## src/rtl/faculty_pkg.sv

```systemverilog
// -----------------------------------------------------------------------------
// faculty_pkg
// Shared definitions for the fighter game-level sequencer.
//   stage_t       : the four display stages driven onto the colour mapper.
//   MAX_HEALTH    : hit points per side at round start (thermometer width).
//   INVULN_FRAMES : post-hit invulnerability window, in frames.
//   RESULT_FRAMES : how long the WIN/LOSE screen is held, in frames.
//   FRAME_CNT_W   : width of the frame timers.
//   to_thermo()   : HP value -> MAX_HEALTH-wide thermometer mask.
// -----------------------------------------------------------------------------
package faculty_pkg;

  typedef enum logic [1:0] {
    ST_START  = 2'd0,
    ST_BATTLE = 2'd1,
    ST_WIN    = 2'd2,
    ST_LOSE   = 2'd3
  } stage_t;

  localparam int MAX_HEALTH    = 5;
  localparam int INVULN_FRAMES = 30;
  localparam int RESULT_FRAMES = 180;
  localparam int FRAME_CNT_W   = 8;

  // Bit i of the mask is set iff hp > i, so the bar fills from bit 0 upward.
  function automatic logic [MAX_HEALTH-1:0] to_thermo(input int unsigned hp);
    logic [MAX_HEALTH-1:0] mask;
    mask = '0;
    for (int unsigned i = 0; i < MAX_HEALTH; i++) begin
      mask[i] = (hp > i);
    end
    return mask;
  endfunction

endpackage : faculty_pkg

```

## src/rtl/health_tracker.sv

```systemverilog
// -----------------------------------------------------------------------------
// health_tracker
// Hit-point bookkeeping for one side (player or NPC).
//   clk          : system clock, rising edge.
//   reset        : synchronous, active-high.
//   frame_tick   : one-cycle pulse per frame; ages the invulnerability timer.
//   reload       : restore full HP and clear the invulnerability timer.
//   enable       : high while the stage is BATTLE; hits and timer aging only
//                  count when set.
//   hit          : one-cycle pulse, this side was struck.
//   thermo       : registered thermometer of the current HP.
//   hp_next_zero : HP will be 0 after the coming edge (combinational, feeds
//                  the stage FSM so the stage flips on the same edge).
// -----------------------------------------------------------------------------
module health_tracker #(
  parameter int MAX_HEALTH    = faculty_pkg::MAX_HEALTH,
  parameter int INVULN_FRAMES = faculty_pkg::INVULN_FRAMES,
  parameter int FRAME_CNT_W   = faculty_pkg::FRAME_CNT_W
) (
  input  logic                  clk,
  input  logic                  reset,
  input  logic                  frame_tick,
  input  logic                  reload,
  input  logic                  enable,
  input  logic                  hit,
  output logic [MAX_HEALTH-1:0] thermo,
  output logic                  hp_next_zero
);

  import faculty_pkg::*;

  localparam int HP_W = $clog2(MAX_HEALTH + 1);

  logic [HP_W-1:0]        hp_d, hp_q;
  logic [FRAME_CNT_W-1:0] inv_d, inv_q;
  logic [MAX_HEALTH-1:0]  thermo_d, thermo_q;
  logic                   hit_ok;

  // NOTE: every signal written here is given a default first, so no path
  // leaves it unassigned and no latch is inferred.
  always_comb begin
    hp_d     = hp_q;
    inv_d    = inv_q;
    thermo_d = '0;

    // A hit counts only against the pre-tick timer value, so a hit that
    // lands on the tick taking the timer from 1 to 0 is still blocked.
    hit_ok = enable && hit && (inv_q == '0);

    if (reload) begin
      hp_d  = HP_W'(MAX_HEALTH);
      inv_d = '0;
    end else if (hit_ok) begin
      if (hp_q != '0) begin
        hp_d = hp_q - HP_W'(1);
      end
      inv_d = FRAME_CNT_W'(INVULN_FRAMES);
    end else if (enable && frame_tick && (inv_q != '0)) begin
      inv_d = inv_q - FRAME_CNT_W'(1);
    end

    for (int i = 0; i < MAX_HEALTH; i++) begin
      thermo_d[i] = (hp_d > HP_W'(i));
    end
  end

  assign hp_next_zero = (hp_d == '0);
  assign thermo       = thermo_q;

  // NOTE: sequential state is updated with non-blocking assignments so all
  // flops sample their _d values from the same pre-edge snapshot.
  always_ff @(posedge clk) begin
    if (reset) begin
      hp_q     <= HP_W'(MAX_HEALTH);
      inv_q    <= '0;
      thermo_q <= '1;
    end else begin
      hp_q     <= hp_d;
      inv_q    <= inv_d;
      thermo_q <= thermo_d;
    end
  end

endmodule : health_tracker

```

## src/rtl/stage_controller.sv

```systemverilog
// -----------------------------------------------------------------------------
// stage_controller
// Game-level sequencer: START -> BATTLE -> WIN/LOSE -> START.
//   Clk           : system clock, rising edge.
//   Reset         : synchronous, active-high; dominates all other inputs.
//   frame_tick    : one-cycle pulse at vertical-blank start.
//   start_key     : level from the keycode decoder; rising edge used.
//   player_hit    : one-cycle pulse, NPC projectile struck the player.
//   npc_hit       : one-cycle pulse, player projectile struck the NPC.
//   start_l/battle_l/win_l/lose_l : one-hot registered stage levels.
//   player_health : registered thermometer of player HP.
//   npc_health    : registered thermometer of NPC HP.
//   round_init    : one-cycle pulse on START -> BATTLE.
//   freeze        : high whenever the stage is not BATTLE.
// -----------------------------------------------------------------------------
module stage_controller #(
  parameter int MAX_HEALTH    = faculty_pkg::MAX_HEALTH,
  parameter int INVULN_FRAMES = faculty_pkg::INVULN_FRAMES,
  parameter int RESULT_FRAMES = faculty_pkg::RESULT_FRAMES,
  parameter int FRAME_CNT_W   = faculty_pkg::FRAME_CNT_W
) (
  input  logic                  Clk,
  input  logic                  Reset,
  input  logic                  frame_tick,
  input  logic                  start_key,
  input  logic                  player_hit,
  input  logic                  npc_hit,
  output logic                  start_l,
  output logic                  battle_l,
  output logic                  win_l,
  output logic                  lose_l,
  output logic [MAX_HEALTH-1:0] player_health,
  output logic [MAX_HEALTH-1:0] npc_health,
  output logic                  round_init,
  output logic                  freeze
);

  import faculty_pkg::*;

  localparam logic [1:0] S_START  = ST_START;
  localparam logic [1:0] S_BATTLE = ST_BATTLE;
  localparam logic [1:0] S_WIN    = ST_WIN;
  localparam logic [1:0] S_LOSE   = ST_LOSE;

  localparam logic [FRAME_CNT_W-1:0] RESULT_LAST = FRAME_CNT_W'(RESULT_FRAMES - 1);

  logic [1:0]             state_d, state_q;
  logic [FRAME_CNT_W-1:0] res_d, res_q;
  logic                   start_key_q;
  logic                   round_init_d, round_init_q;
  logic [3:0]             stage_lv_d, stage_lv_q;   // {start, battle, win, lose}
  logic                   freeze_d, freeze_q;

  logic start_edge;
  logic in_result;
  logic leave_result;
  logic in_battle;
  logic reload;
  logic player_zero;
  logic npc_zero;

  assign start_edge = start_key && !start_key_q;
  assign in_battle  = (state_q == S_BATTLE);
  assign in_result  = (state_q == S_WIN) || (state_q == S_LOSE);

  // The exit from WIN/LOSE is derived without the HP flags so that reload
  // (which feeds the trackers) never depends on hp_next_zero combinationally.
  assign leave_result = in_result &&
                        (start_edge || (frame_tick && (res_q == RESULT_LAST)));

  // HP is held at full throughout START (and on the edge that enters it),
  // and the START -> BATTLE edge also reloads; WIN/LOSE keep the final bar.
  assign reload = (state_q == S_START) || leave_result;

  health_tracker #(
    .MAX_HEALTH    (MAX_HEALTH),
    .INVULN_FRAMES (INVULN_FRAMES),
    .FRAME_CNT_W   (FRAME_CNT_W)
  ) u_player (
    .clk          (Clk),
    .reset        (Reset),
    .frame_tick   (frame_tick),
    .reload       (reload),
    .enable       (in_battle),
    .hit          (player_hit),
    .thermo       (player_health),
    .hp_next_zero (player_zero)
  );

  health_tracker #(
    .MAX_HEALTH    (MAX_HEALTH),
    .INVULN_FRAMES (INVULN_FRAMES),
    .FRAME_CNT_W   (FRAME_CNT_W)
  ) u_npc (
    .clk          (Clk),
    .reset        (Reset),
    .frame_tick   (frame_tick),
    .reload       (reload),
    .enable       (in_battle),
    .hit          (npc_hit),
    .thermo       (npc_health),
    .hp_next_zero (npc_zero)
  );

  always_comb begin
    state_d      = state_q;
    res_d        = res_q;
    round_init_d = 1'b0;

    case (state_q)
      S_START: begin
        res_d = '0;
        if (start_edge) begin
          state_d      = S_BATTLE;
          round_init_d = 1'b1;
        end
      end

      S_BATTLE: begin
        // Result timer is zero on entry to WIN/LOSE.
        res_d = '0;
        // Player death is checked first: a double KO goes to the NPC.
        if (player_zero) begin
          state_d = S_LOSE;
        end else if (npc_zero) begin
          state_d = S_WIN;
        end
      end

      S_WIN, S_LOSE: begin
        if (leave_result) begin
          state_d = S_START;
          res_d   = '0;
        end else if (frame_tick) begin
          res_d = res_q + FRAME_CNT_W'(1);
        end
      end

      default: begin
        state_d = S_START;
        res_d   = '0;
      end
    endcase

    stage_lv_d = {(state_d == S_START), (state_d == S_BATTLE),
                  (state_d == S_WIN),   (state_d == S_LOSE)};
    freeze_d   = (state_d != S_BATTLE);
  end

  always_ff @(posedge Clk) begin
    if (Reset) begin
      state_q      <= S_START;
      res_q        <= '0;
      start_key_q  <= 1'b0;
      round_init_q <= 1'b0;
      stage_lv_q   <= 4'b1000;
      freeze_q     <= 1'b1;
    end else begin
      state_q      <= state_d;
      res_q        <= res_d;
      start_key_q  <= start_key;
      round_init_q <= round_init_d;
      stage_lv_q   <= stage_lv_d;
      freeze_q     <= freeze_d;
    end
  end

  assign start_l    = stage_lv_q[3];
  assign battle_l   = stage_lv_q[2];
  assign win_l      = stage_lv_q[1];
  assign lose_l     = stage_lv_q[0];
  assign round_init = round_init_q;
  assign freeze     = freeze_q;

endmodule : stage_controller

```

## config.mk

```make
export PLATFORM = ihp-sg13g2
export DESIGN_NAME = stage_controller
export DESIGN_NICKNAME = d
export VERILOG_FILES = /design/src/rtl/faculty_pkg.sv /design/src/rtl/health_tracker.sv /design/src/rtl/stage_controller.sv
export SDC_FILE = /design/constraint.sdc
export NUM_CORES = 1
export LEC_CHECK = 0
export BUFFER_PORTS_ARGS = -buffer_cell sg13g2_buf_1
export CAP_MARGIN = 15
export CORE_ASPECT_RATIO = 1.4
export CORE_MARGIN = 20
export CORE_UTILIZATION = 49
export CTS_BUF_LIST = sg13g2_buf_2 sg13g2_buf_4 sg13g2_buf_8
export CTS_CLUSTER_SIZE = 7
export DETAILED_ROUTE_END_ITERATION = 10
export HOLD_SLACK_MARGIN = 0.03
export PLACE_DENSITY = 0.78
export SLEW_MARGIN = 20
export SYNTH_ARGS = -nofsm -noshare
export SYNTH_HDL_FRONTEND = slang
export SYNTH_SLANG_ARGS = --single-unit
export TNS_END_PERCENT = 30
```

## constraint.sdc

```tcl
create_clock -name Clk -period 2.57 [get_ports Clk]
set_clock_uncertainty 0.1 [all_clocks]
set_input_delay 0.1285 -clock Clk [delete_from_list [all_inputs] [get_ports Clk]]
set_output_delay 0.1285 -clock Clk [all_outputs]
set_load 0.02 [all_outputs]
```

==> results of run 1 <==
-- critical path, cell delays in order --
cell and delay, ps:
dlygate4sd3_1 340, buf_1 120, inv_1 140, nor3_2 160, a21oi_2 140, o21ai_1 390
buf_1 210, a21oi_1 60
-- power by group --
| part | internal (W) | switching, W | total, W |
|---|---|---|---|
| clock | 0.000130 | 0.000148 | 0.000278 |
| sequential | 0.000972 | 0.00000467 | 0.000977 |
| combinational | 0.0000281 | 0.0000530 | 0.0000811 |
| total | 0.00113 | 0.000206 | 0.00134 |
-- synthesized netlist by cell type (4+ instances only) --
| cell | count | area share |
|---|---|---|
| a21oi_1 | 15 | 0.031 |
| and3_1 | 8 | 0.023 |
| buf_1 | 7 | 0.011 |
| dfrbpq_1 | 47 | 0.52 |
| inv_1 | 12 | 0.015 |
| mux2_1 | 6 | 0.025 |
| nand2_1 | 17 | 0.028 |
| nand3_1 | 19 | 0.039 |
| nor2_1 | 27 | 0.044 |
| nor3_1 | 8 | 0.016 |
| nor4_1 | 10 | 0.025 |
| o21ai_1 | 21 | 0.043 |
| or2_1 | 5 | 0.010 |
| or4_1 | 4 | 0.013 |
| xnor2_1 | 4 | 0.013 |
| xor2_1 | 8 | 0.026 |
-- kinds of logic after synthesis --
| kind of cell | count (synthesis) | share of synthesized area |
|---|---|---|
| compound gates | 43 | 0.09569 |
| xor+xnor | 12 | 0.03943 |
| buf+inv | 24 | 0.04353 |
| flops | 47 | 0.5211 |
| mux | 6 | 0.02464 |
| other cells | 1 | 0.001643 |
| simple gates | 124 | 0.2739 |
-- cell type report --
| cell class | count | area, um^2 |
|---|---|---|
| fill | 511 | 3730 |
| sequential | 47 | 2302 |
| multi-input combinational | 185 | 1916 |
| tie | 47 | 341.1 |
| timing repair buffer | 31 | 243.1 |
| clock buffer | 9 | 130.6 |
| inverter | 12 | 65.32 |
| clock inverter | 1 | 5.443 |
-- cell usage in the layout, fill, tap and decap left out, drive strengths merged --
master and n:
and4 2, nand3 19, nor4 13, a21oi 17
nand3b 2, nand2 18, mux2 6, nand4 3
or3 3, xnor2 4, o21ai 21, a221oi 2
buf 38, or2 5, dlygate4sd3 2, and2 3
or4 4, dfrbpq 47, xor2 8, nand2b 3
and3 9, nor2b 3, nor3 10, inv 13
a21o 3, tiehi 47, nor2 27
-- sequential cells by signal, summed over array words and instances (netlist names) --
name,count
res_q,8
u_npc.inv_q,8
u_player.inv_q,8
u_npc.thermo,5
u_player.thermo,5
stage_lv_q,4
state_q,2
u_npc.hp_q,2
u_player.hp_q,2
freeze,1
round_init,1
start_key_q,1
-- worst paths after layout --
check,cells after the start,startpoint,endpoint
worst min-delay path,3,Reset,u_npc.hp_q[0]
worst min register to register,1,u_npc.inv_q[7],u_npc.inv_q[7]
worst max register to register,5,state_q[1],u_npc.thermo[1]
worst max-delay path,8,frame_tick,u_player.inv_q[3]
-- per-layer routing --
| layer | wire length, um | part of all wire | up-vias | GRT usage |
|---|---|---|---|---|
| Metal3 | 2581 | 0.39 | 33 | 0.07679 |
| Metal1 | - | - | 1048 | - |
| Metal4 | 214 | 0.032 | 0 | 0 |
| Metal2 | 3880 | 0.58 | 835 | 0.1518 |
| Metal5 | 0 | 0 | - | 0 |
-- through the flow --
stage	utilization	instance area, um^2	instances	power (W)
6_report	0.5729	5004	332	0.001336
5_1_grt	0.5729	5004	332	0.001391
4_1_cts	0.5729	5004	332	0.001350
3_5_place_dp	0.5536	4835	320	0.001067
3_3_place_gp	0.5536	4835	320	0.001065
2_1_floorplan	-	4752	303	0.001052
==> flow_metrics.env, run 1 <==
export IMPL_status="completed"
export IMPL_tapCellCount=0
export IMPL_crit_fanout=8
export IMPL_path_clk_slew_ps=40
export IMPL_synthesis_area_um2=4418
export IMPL_antenna_found_initial=0
export IMPL_tns_ps=0
export IMPL_arrival_ps=1700
export IMPL_drt_total_wl_mm=6.677
export IMPL_area_growth_pct=13.26
export IMPL_postSynthAreaPerCell_um2=17.19
export IMPL_first_global_vias=1915
export IMPL_post_route_period_util=0.6596
export IMPL_ctsHtreeMaxLevel=3
export IMPL_slew_headroom=0.8162
export IMPL_power_leakage_nw=246.5
export IMPL_num_vias=1916
export IMPL_grt_pass1_wl_mm=11.27
export IMPL_coreArea_um2=8735
export IMPL_reg2reg_slack_ps=960
export IMPL_ant_nets=0
export IMPL_synth_seq_cells=47
export IMPL_cts_setup_buffers=0
export IMPL_die_area_um2=18320
export IMPL_setup_violations=0
export IMPL_worst_slack_ps=874.7
export IMPL_io_pins=22
export IMPL_clkSinkCount=47
export IMPL_drc=0
export IMPL_drv_slew=0
export IMPL_rsz0062_at_grt="no"
export IMPL_vdd_ir_drop_max_mv=1.365
export IMPL_synthFlopType="dfrbpq_1"
export IMPL_cts_buffers=9
export IMPL_worstHoldPathType="input pin to flip-flop"
export IMPL_grt_max_degree=9
export IMPL_drtIter0Drc=143
export IMPL_via_per_inst=5.771
export IMPL_layout_drive_gt1_share=0.06024
export IMPL_num_antenna_cells=0
export IMPL_synthCells=257
export IMPL_ctsHoldBuffers=2
export IMPL_synth_cell_type_count=36
export IMPL_routabilityCongestion=0.4688
export IMPL_die_y_um=152.4
export IMPL_place_hpwl_mm=5.248
export IMPL_yosys_warnings=1
export IMPL_root_buffer="buf_4"
export IMPL_dr_pass1_iters=4
export IMPL_hold_viol=0
export IMPL_cap_violations=0
export IMPL_yosysSeqAreaShare=0.5211
export IMPL_ctsLongestPathBuffers=2
export IMPL_pre_cts_slack_ps=960.5
export IMPL_period_needed_ps=1695
export IMPL_power_density_nw_per_um2=267.0
export IMPL_cts_tree="built"
export IMPL_fmax_ghz=0.5899
export IMPL_initial_utilization=0.5058
export IMPL_grt_total_usage=0.05508
export IMPL_clkLatencyLatePin_ps=230
export IMPL_gr_total_overflow=0
export IMPL_critPathLaunchType="input pin"
export IMPL_required_ps=2570
export IMPL_rows=29
export IMPL_worstSetupEndpointType="flip-flop"
export IMPL_drv_fanout=0
export IMPL_io_buffers=21
export IMPL_crit_type="input pin to flip-flop"
export IMPL_nets=339
export IMPL_hold_ws_ps=67.14
export IMPL_die_w_um=120.3
export IMPL_ctsResizeCount=0
export IMPL_wire_per_inst_um=20.11
export IMPL_worstMarginPinSlew_ps=461.0
Power figures use the tool's default switching activity.
==> inputs of run 2 (changes only) <==
--- a/config.mk
+++ b/config.mk
@@ -5,6 +5,7 @@
 export SDC_FILE = /design/constraint.sdc
 export NUM_CORES = 1
 export LEC_CHECK = 0
+export ABC_AREA = 1
 export BUFFER_PORTS_ARGS = -buffer_cell sg13g2_buf_1
 export CAP_MARGIN = 15
 export CORE_ASPECT_RATIO = 1.4
@@ -14,7 +15,7 @@
 export CTS_CLUSTER_SIZE = 7
 export DETAILED_ROUTE_END_ITERATION = 10
 export HOLD_SLACK_MARGIN = 0.03
-export PLACE_DENSITY = 0.78
+export PLACE_DENSITY = 0.82
 export SLEW_MARGIN = 20
 export SYNTH_ARGS = -nofsm -noshare
 export SYNTH_HDL_FRONTEND = slang
==> constraint.sdc (replaced) <==
create_clock -name Clk -period 1.46 [get_ports Clk]
set_clock_uncertainty 0.1 [all_clocks]
set_input_delay 0.073 -clock Clk [delete_from_list [all_inputs] [get_ports Clk]]
set_output_delay 0.073 -clock Clk [all_outputs]
set_load 0.02 [all_outputs]
==> run 2 against run 1 <==
  * Clock power grew 78%
  * Sequential cell count unchanged
  * Cell count is 8.1% higher
  * Via count is 5.1% lower
  * Hold slack gained 2.9 ps
  * Total power increased by 75%
  * Combinational power increased by 59%
  * Largest cell class unchanged
  * Largest power group unchanged
  * Highest routed layer unchanged
==> flow_metrics.env, run 2 <==
export IMPL_grt_use_metal4=0
export IMPL_setup_violations=0
export IMPL_die_w_um=116.9
export IMPL_worstRegToRegCells=12
export IMPL_slew_headroom=0.9254
export IMPL_area_growth_pct=22.42
export IMPL_gr_total_overflow=0
export IMPL_ys_top_cells_by_count="47 x dfrbpq_1, 40 x inv_1, 34 x nor2_1"
export IMPL_power_leakage_nw=195.7
export IMPL_ctsLongestPathBuffers=2
export IMPL_cap_violations=0
export IMPL_grt_max_degree=9
export IMPL_rsz0062_at_grt="yes"
export IMPL_routabilityCongestion=0.4738
export IMPL_hold_end="res_q[1]"
export IMPL_root_buffer="buf_4"
export IMPL_vdd_ir_drop_max_mv=4.033
export IMPL_clkLatencyLatePin_ps=230
export IMPL_place_hpwl_mm=4.840
export IMPL_drc=0
export IMPL_ctsHtreeMaxLevel=3
export IMPL_layout_drive_gt1_share=0.1616
export IMPL_post_route_period_util=0.9809
export IMPL_hold_viol=0
export IMPL_critPathLaunchType="flip-flop"
export IMPL_fin_cells=359
export IMPL_drtIter0Drc=101
export IMPL_fin_util=0.6373
export IMPL_hold_depth=4
export IMPL_synth_cell_type_count=28
export IMPL_arrival_ps=1440
export IMPL_worstHoldPathType="input pin to flip-flop"
export IMPL_clkSinkCount=47
export IMPL_yosysTopAreaCellShare=0.5678
export IMPL_cts_tree="built"
export IMPL_fmax_ghz=0.6982
export IMPL_r2r_end="stage_lv_q[1]"
export IMPL_worstHoldStart="frame_tick"
export IMPL_drv_slew=0
export IMPL_required_ps=1470
export IMPL_via_per_inst=5.067
export IMPL_cts_buffers=9
export IMPL_die_area_um2=17260
export IMPL_num_vias=1819
export IMPL_grt_total_usage=0.05238
export IMPL_yosys_warnings=1
export IMPL_yosysSeqAreaShare=0.5678
export IMPL_antenna_found_initial=0
export IMPL_layout_common_cells="47 x tiehi, 44 x buf_1, 42 x dfrbpq_1, 40 x inv_1, 30 x nor2_1"
export IMPL_ant_nets=0
export IMPL_worstSetupEndpointType="flip-flop"
export IMPL_initial_utilization=0.5206
export IMPL_synth_seq_cells=47
export IMPL_p_total_w=0.002340
export IMPL_tapCellCount=0
export IMPL_reg_top3="res_q: 8 flops, u_npc.inv_q: 8 flops, u_player.inv_q: 8 flops"
export IMPL_synth_top_cell_by_area="dfrbpq_1"
export IMPL_final_common_cell="tiehi"
export IMPL_worstMarginPinSlew_ps=187.1
export IMPL_first_global_vias=1734
export IMPL_power_density_nw_per_um2=471.3
export IMPL_die_y_um=147.6
export IMPL_reg2reg_slack_ps=30
export IMPL_synthCells=258
export IMPL_use_metal3=0.06885
export IMPL_synthesis_area_um2=4055
export IMPL_dpl_cell_count=336
export IMPL_status="completed"
export IMPL_nets=366
export IMPL_synthFlopType="dfrbpq_1"
export IMPL_num_antenna_cells=0
export IMPL_drv_fanout=0
export IMPL_rows=27
export IMPL_wire_per_inst_um=17.74
export IMPL_final_seq_area_um2=2312
export IMPL_coreArea_um2=7789
export IMPL_io_buffers=21
export IMPL_crit_fanout=4
export IMPL_top_usage_layer="Metal2"
export IMPL_regToRegStartpoint="u_player.inv_q[1]"
export IMPL_yosysMostFrequentCell="dfrbpq_1"
export IMPL_period_needed_ps=1432
export IMPL_synth_area_leaders="dfrbpq_1 57%, nor2_1 6.1%, nand2_1 5.9%"
export IMPL_dr_pass1_iters=4
export IMPL_grt_pass1_wl_mm=9.964
export IMPL_crit_type="flip-flop to flip-flop"
export IMPL_tns_ps=0
export IMPL_fillers=404
export IMPL_path_clk_slew_ps=40
export IMPL_io_pins=22
export IMPL_metal2_usage=0.1522
export IMPL_multi_input_area_um2=1553
export IMPL_drt_total_wl_mm=6.368
export IMPL_postSynthAreaPerCell_um2=15.72
-- run 2: cell types whose count changed after synthesis, sizes merged, moves of 7 or more --
cell and change:
nand2 +19, and3 -7, xor2 -7, nor2 +15
nor2b +9, buf -9, nor4 -12, o21ai -14
inv +32
-- run 2: repair_timing --
item,in CTS,in global routing
hold buffers,2,0
pin swaps,0,11
endpoints found under the setup margin,7,27
setup buffers,1,10
resized for setup,3,23
hold endpoints to repair,4,0
-- run 2: power by group --
group | internal, W | switching (W) | total, W
logic | 0.0000419 | 0.0000868 | 0.000129
registers | 0.00171 | 0.00000514 | 0.00172
clock network | 0.000228 | 0.000265 | 0.000494
total | 0.00198 | 0.000357 | 0.00234
-- run 2: how the worst max path moves through the flow --
stage / cells after the start / endpoint / start
after global routing: 13 / stage_lv_q[0] / res_q[4]
after global placement: 13 / stage_lv_q[0] / res_q[0]
after CTS: 13 / stage_lv_q[0] / res_q[0]
final: 12 / stage_lv_q[1] / u_player.inv_q[1]
after detailed placement: 13 / stage_lv_q[0] / res_q[0]
after floorplan: 10 / stage_lv_q[1] / u_player.inv_q[5]
-- run 2: final cells by class --
cell class,instances,area share
inverters,44,0.05080
tie cells,47,0.06871
multi-input cells,163,0.3129
repair buffers,48,0.07456
clock inverters,1,0.001096
clock buffers,9,0.02632
flip-flops and latches,47,0.4656
-- run 2: worst max-delay path, stage by stage, from the launching register on --
cell and delay (ps):
dfrbpq_2 200, nor2_2 70, nand3_1 140, nor3_2 140
inv_2 60, nor2b_2 60, a21oi_1 50, nor2_2 70
nand3_1 110, nand2_1 60, nor2_2 50, nor2_2 80
nor2b_1 110
-- run 2: routing by layer --
metal   wire, um  vias to the layer above
Metal5         0                        -
Metal4       245                        0
Metal3      2310                       34
Metal2      3812                      777
Metal1         -                     1008
-- run 2: through the flow --
stage	instance area (um^2)	worst slack (ps)	hold WS (ps)
finish	4964	27.85	70.06
global route	4964	-113.8	77.41
CTS	4808	11.07	62.62
detailed placement	4619	-79.99	155.2
global placement	4619	-17.82	157.6
floorplan	4389	160.4	63.13
-- run 2: kinds of logic (layout without fill, tap and decap cells) --
kind of cell    count (synthesis)  count (layout)  synth area share
buf+inv                        47             102           0.06756
flops                          47              47            0.5678
other cells                     1              47          0.001790
compound gates                 36              36           0.08633
xor+xnor                        3               3           0.01074
simple gates                  124             124            0.2658
==> inputs of run 3 (changes only) <==
--- a/config.mk
+++ b/config.mk
@@ -19,5 +19,6 @@
 export SLEW_MARGIN = 20
 export SYNTH_ARGS = -nofsm -noshare
 export SYNTH_HDL_FRONTEND = slang
+export SYNTH_HIERARCHICAL = 1
 export SYNTH_SLANG_ARGS = --single-unit
 export TNS_END_PERCENT = 30
==> run 3 against run 2 <==
  * The run now ends with negative setup slack unresolved
  * First-iteration DRC count is 21% lower
  * Wire length is 2.8% higher
  * Core utilization is 0.31 points lower
  * Via count is 13% higher
  * Synthesized cell count is 7.8% higher
  * Fmax is 5.2% lower
  * Critical path depth is 1 higher
  * Sequential share of layout area is 2.0 points lower
  * Area after synthesis is 2.1% higher
  * Clock-buffer cell count stayed put
  * Highest routed layer unchanged
==> flow_metrics.env, run 3 <==
export IMPL_highest_layer="Metal4"
export IMPL_clkLatencyLatePin_ps=230
export IMPL_hold_end="res_q[6]"
export IMPL_reg_top3="res_q: 8 flops, u_npc/inv_q: 8 flops, u_player/inv_q: 8 flops"
export IMPL_die_w_um=117.7
export IMPL_drv_fanout=0
export IMPL_root_buffer="buf_4"
export IMPL_synthCells=278
export IMPL_gr_total_overflow=0
export IMPL_wl_metal4_um=237
export IMPL_power_frac_seq=0.719
export IMPL_synth_area_leaders="dfrbpq_1 56%, nand2_1 7.4%, nor2_1 6.8%"
export IMPL_grt_total_usage=0.05492
export IMPL_path_clk_slew_ps=50
export IMPL_antenna_found_initial=0
export IMPL_crit_family="simple AND/OR/NAND/NOR gates"
export IMPL_yosysSeqAreaShare=0.5563
export IMPL_ctsHtreeMaxLevel=3
export IMPL_vdd_ir_drop_max_mv=3.309
export IMPL_crit_chain="inv_1 > nor2_2 > buf_1 > buf_1 > nor2_2 > nor2_1 > nand2_1 > nor2_2 > inv_1 > o21ai_1 > buf_1 > nand3_1 > nand2_1"
export IMPL_die_area_um2=17500
export IMPL_wl_metal2_mm=3.794
export IMPL_synth_top_cell_by_area="dfrbpq_1"
export IMPL_die_y_um=148.7
export IMPL_arrival_ps=1530
export IMPL_drtIter0Drc=80
export IMPL_tns_ps=-136.8
export IMPL_cap_violations=0
export IMPL_final_common_cell="buf_1"
export IMPL_worst_slack_ps=-51.26
export IMPL_combPwrFrac=0.077
export IMPL_dpl_cell_count=369
export IMPL_postSynthAreaPerCell_um2=14.89
export IMPL_required_ps=1480
export IMPL_dr_pass1_iters=4
export IMPL_area_growth_pct=25.34
export IMPL_worstHoldPathType="input pin to flip-flop"
export IMPL_wl_metal3_mm=2.516
export IMPL_cellInternalPower_w=0.002006
export IMPL_layout_common_cells="65 x buf_1, 47 x tiehi, 43 x dfrbpq_1, 39 x inv_1, 33 x nand2_1"
export IMPL_via_per_inst=5.143
export IMPL_ctsLongestPathBuffers=2
export IMPL_synthesis_area_um2=4139
export IMPL_p_clk_frac=0.204
export IMPL_r2r_end="stage_lv_q[3]"
export IMPL_slew_headroom=0.8833
export IMPL_status="finished with violations"
export IMPL_power_density_nw_per_um2=462.9
export IMPL_grt_pass1_wl_mm=10.91
export IMPL_place_hpwl_mm=4.879
export IMPL_netSwitchingPower_w=0.0003950
export IMPL_clkSinkCount=47
export IMPL_io_pins=22
export IMPL_routabilityCongestion=0.4676
export IMPL_hold_viol=0
export IMPL_first_global_vias=1985
export IMPL_period_needed_ps=1511
export IMPL_fmax_ghz=0.6617
export IMPL_layout_drive_gt1_share=0.1206
export IMPL_hold_depth=4
export IMPL_regToRegStartpoint="state_q[0]"
export IMPL_drc=0
export IMPL_wire_per_inst_um=16.45
export IMPL_cts_tree="built"
export IMPL_drv_slew=0
export IMPL_coreArea_um2=8179
export IMPL_crit_fanout=4
export IMPL_nets=405
export IMPL_rows=28
export IMPL_num_antenna_cells=0
export IMPL_tapCellCount=0
export IMPL_synthFlopType="dfrbpq_1"
export IMPL_synth_cell_type_count=19
export IMPL_ant_nets=0
export IMPL_initial_utilization=0.5060
export IMPL_power_leakage_nw=209.2
export IMPL_worstHoldStart="Reset"
export IMPL_post_route_period_util=1.035
export IMPL_setup_violations=8
export IMPL_yosys_warnings=5
export IMPL_cp_slowest_stage_delay_ps=180
export IMPL_worstRegToRegCells=13
export IMPL_reg2reg_slack_ps=-50
export IMPL_critPathLaunchType="flip-flop"
export IMPL_yosysMostFrequentCell="dfrbpq_1"
export IMPL_worstMarginPinSlew_ps=292.5
export IMPL_crit_type="flip-flop to flip-flop"
export IMPL_ys_top_cells_by_count="47 x dfrbpq_1, 42 x nand2_1, 40 x inv_1"
export IMPL_io_buffers=21
export IMPL_violations="negative setup slack"
export IMPL_num_vias=2047
export IMPL_critical_path_slowest_cell="dfrbpq_1"
export IMPL_p_total_w=0.002401
export IMPL_fin_cells=398
export IMPL_worstSetupEndpointType="flip-flop"
export IMPL_path_buf_inv=5
export IMPL_synth_seq_cells=47
export IMPL_drt_total_wl_mm=6.548
export IMPL_switching_share=0.1645
export IMPL_grt_max_degree=9
export IMPL_cts_buffers=9
export IMPL_yosysTopAreaCellShare=0.5563
export IMPL_rsz0062_at_grt="yes"
[run 3: cell count changes in the layout (fill, tap and decap cells not counted), moves of 3 or more]
cell,before,now
o21ai_1,7,12
nor2b_1,7,12
a21oi_1,18,15
and2_1,0,3
nand3_1,13,24
nand2_1,28,33
nor2b_2,5,1
nand2_2,9,13
a21oi_2,4,0
a22oi_1,3,0
nor3_1,5,15
buf_1,44,65
[run 3: worst max-delay path by stage]
stage,from,end,slack [ps],depth (start not counted)
after CTS,state_q[0],stage_lv_q[1],3,13
after detailed placement,state_q[1],stage_lv_q[1],-100,12
after global placement,state_q[1],stage_lv_q[2],-60,12
final,state_q[0],stage_lv_q[3],-50,13
after global routing,u_npc/inv_q[2],stage_lv_q[3],-230,12
after floorplan,u_player/inv_q[0],stage_lv_q[1],-140,12
[run 3: cell families (layout without fill, tap and decap cells)]
logic type	count (synthesis)	after routing	synth area share
AO/OA/AOI/OAI	27	27	0.05918
XOR/XNOR	1	1	0.003507
buffers and inverters	42	118	0.05612
flip-flops	47	47	0.5563
other	3	47	0.005261
AND/OR/NAND/NOR	158	158	0.3196
[run 3: worst register-to-register path: stages, from the launching register on]
cell and delay, ps:
dfrbpq_1 180, inv_1 40, nor2_2 110, buf_1 110, buf_1 120, nor2_2 90, nor2_1 80, nand2_1 70
nor2_2 70, inv_1 50, o21ai_1 140, buf_1 100, nand3_1 80, nand2_1 40
[run 3: layout make-up]
class | count | area (um^2)
fillers | 426 | 2992
flip-flops and latches | 47 | 2310
multi-input cells | 186 | 1666
repair buffers | 68 | 513.5
tie cells | 47 | 341.1
inverters | 40 | 221.4
clock buffers | 9 | 130.6
clock inverters | 1 | 5.443
[run 3: timing repair]
| item | in CTS | in global routing |
|---|---|---|
| endpoints found under the hold margin | 2 | 0 |
| setup endpoints to repair | 7 | 19 |
| resized for setup | 10 | 15 |
| setup buffers | 15 | 2 |
| hold buffers | 2 | 0 |
| pin swaps | 13 | 3 |
[run 3: power groups by stage]
stage | Clock [W] | Sequential [W] | Combinational [W]
global route | 0.000541 | 0.00173 | 0.000207
CTS | 0.000504 | 0.00172 | 0.000174
detailed placement | 0 | 0.00175 | 0.000159
floorplan | 0 | 0.00175 | 0.0000974
global placement | 0 | 0.00174 | 0.000155
finish | 0.000490 | 0.00173 | 0.000186
[run 3: per-layer routing]
metal,global-route usage,up-vias
Metal5,0,-
Metal1,-,1123
Metal2,0.1566,867
Metal3,0.07398,57
Metal4,0.0008317,0
[run 3: per-stage QoR]
stage,cell area [um^2],util,hold WS (ps),setup slack [ps]
finish,5187,0.6342,38.37,-51.26
global route,5187,0.6342,55.77,-233.5
CTS,5129,0.6271,33.33,2.948
detailed placement,4810,0.5881,156.0,-103.2
global placement,4810,0.5881,154.5,-59.35
floorplan,4469,-,25.78,-135.4
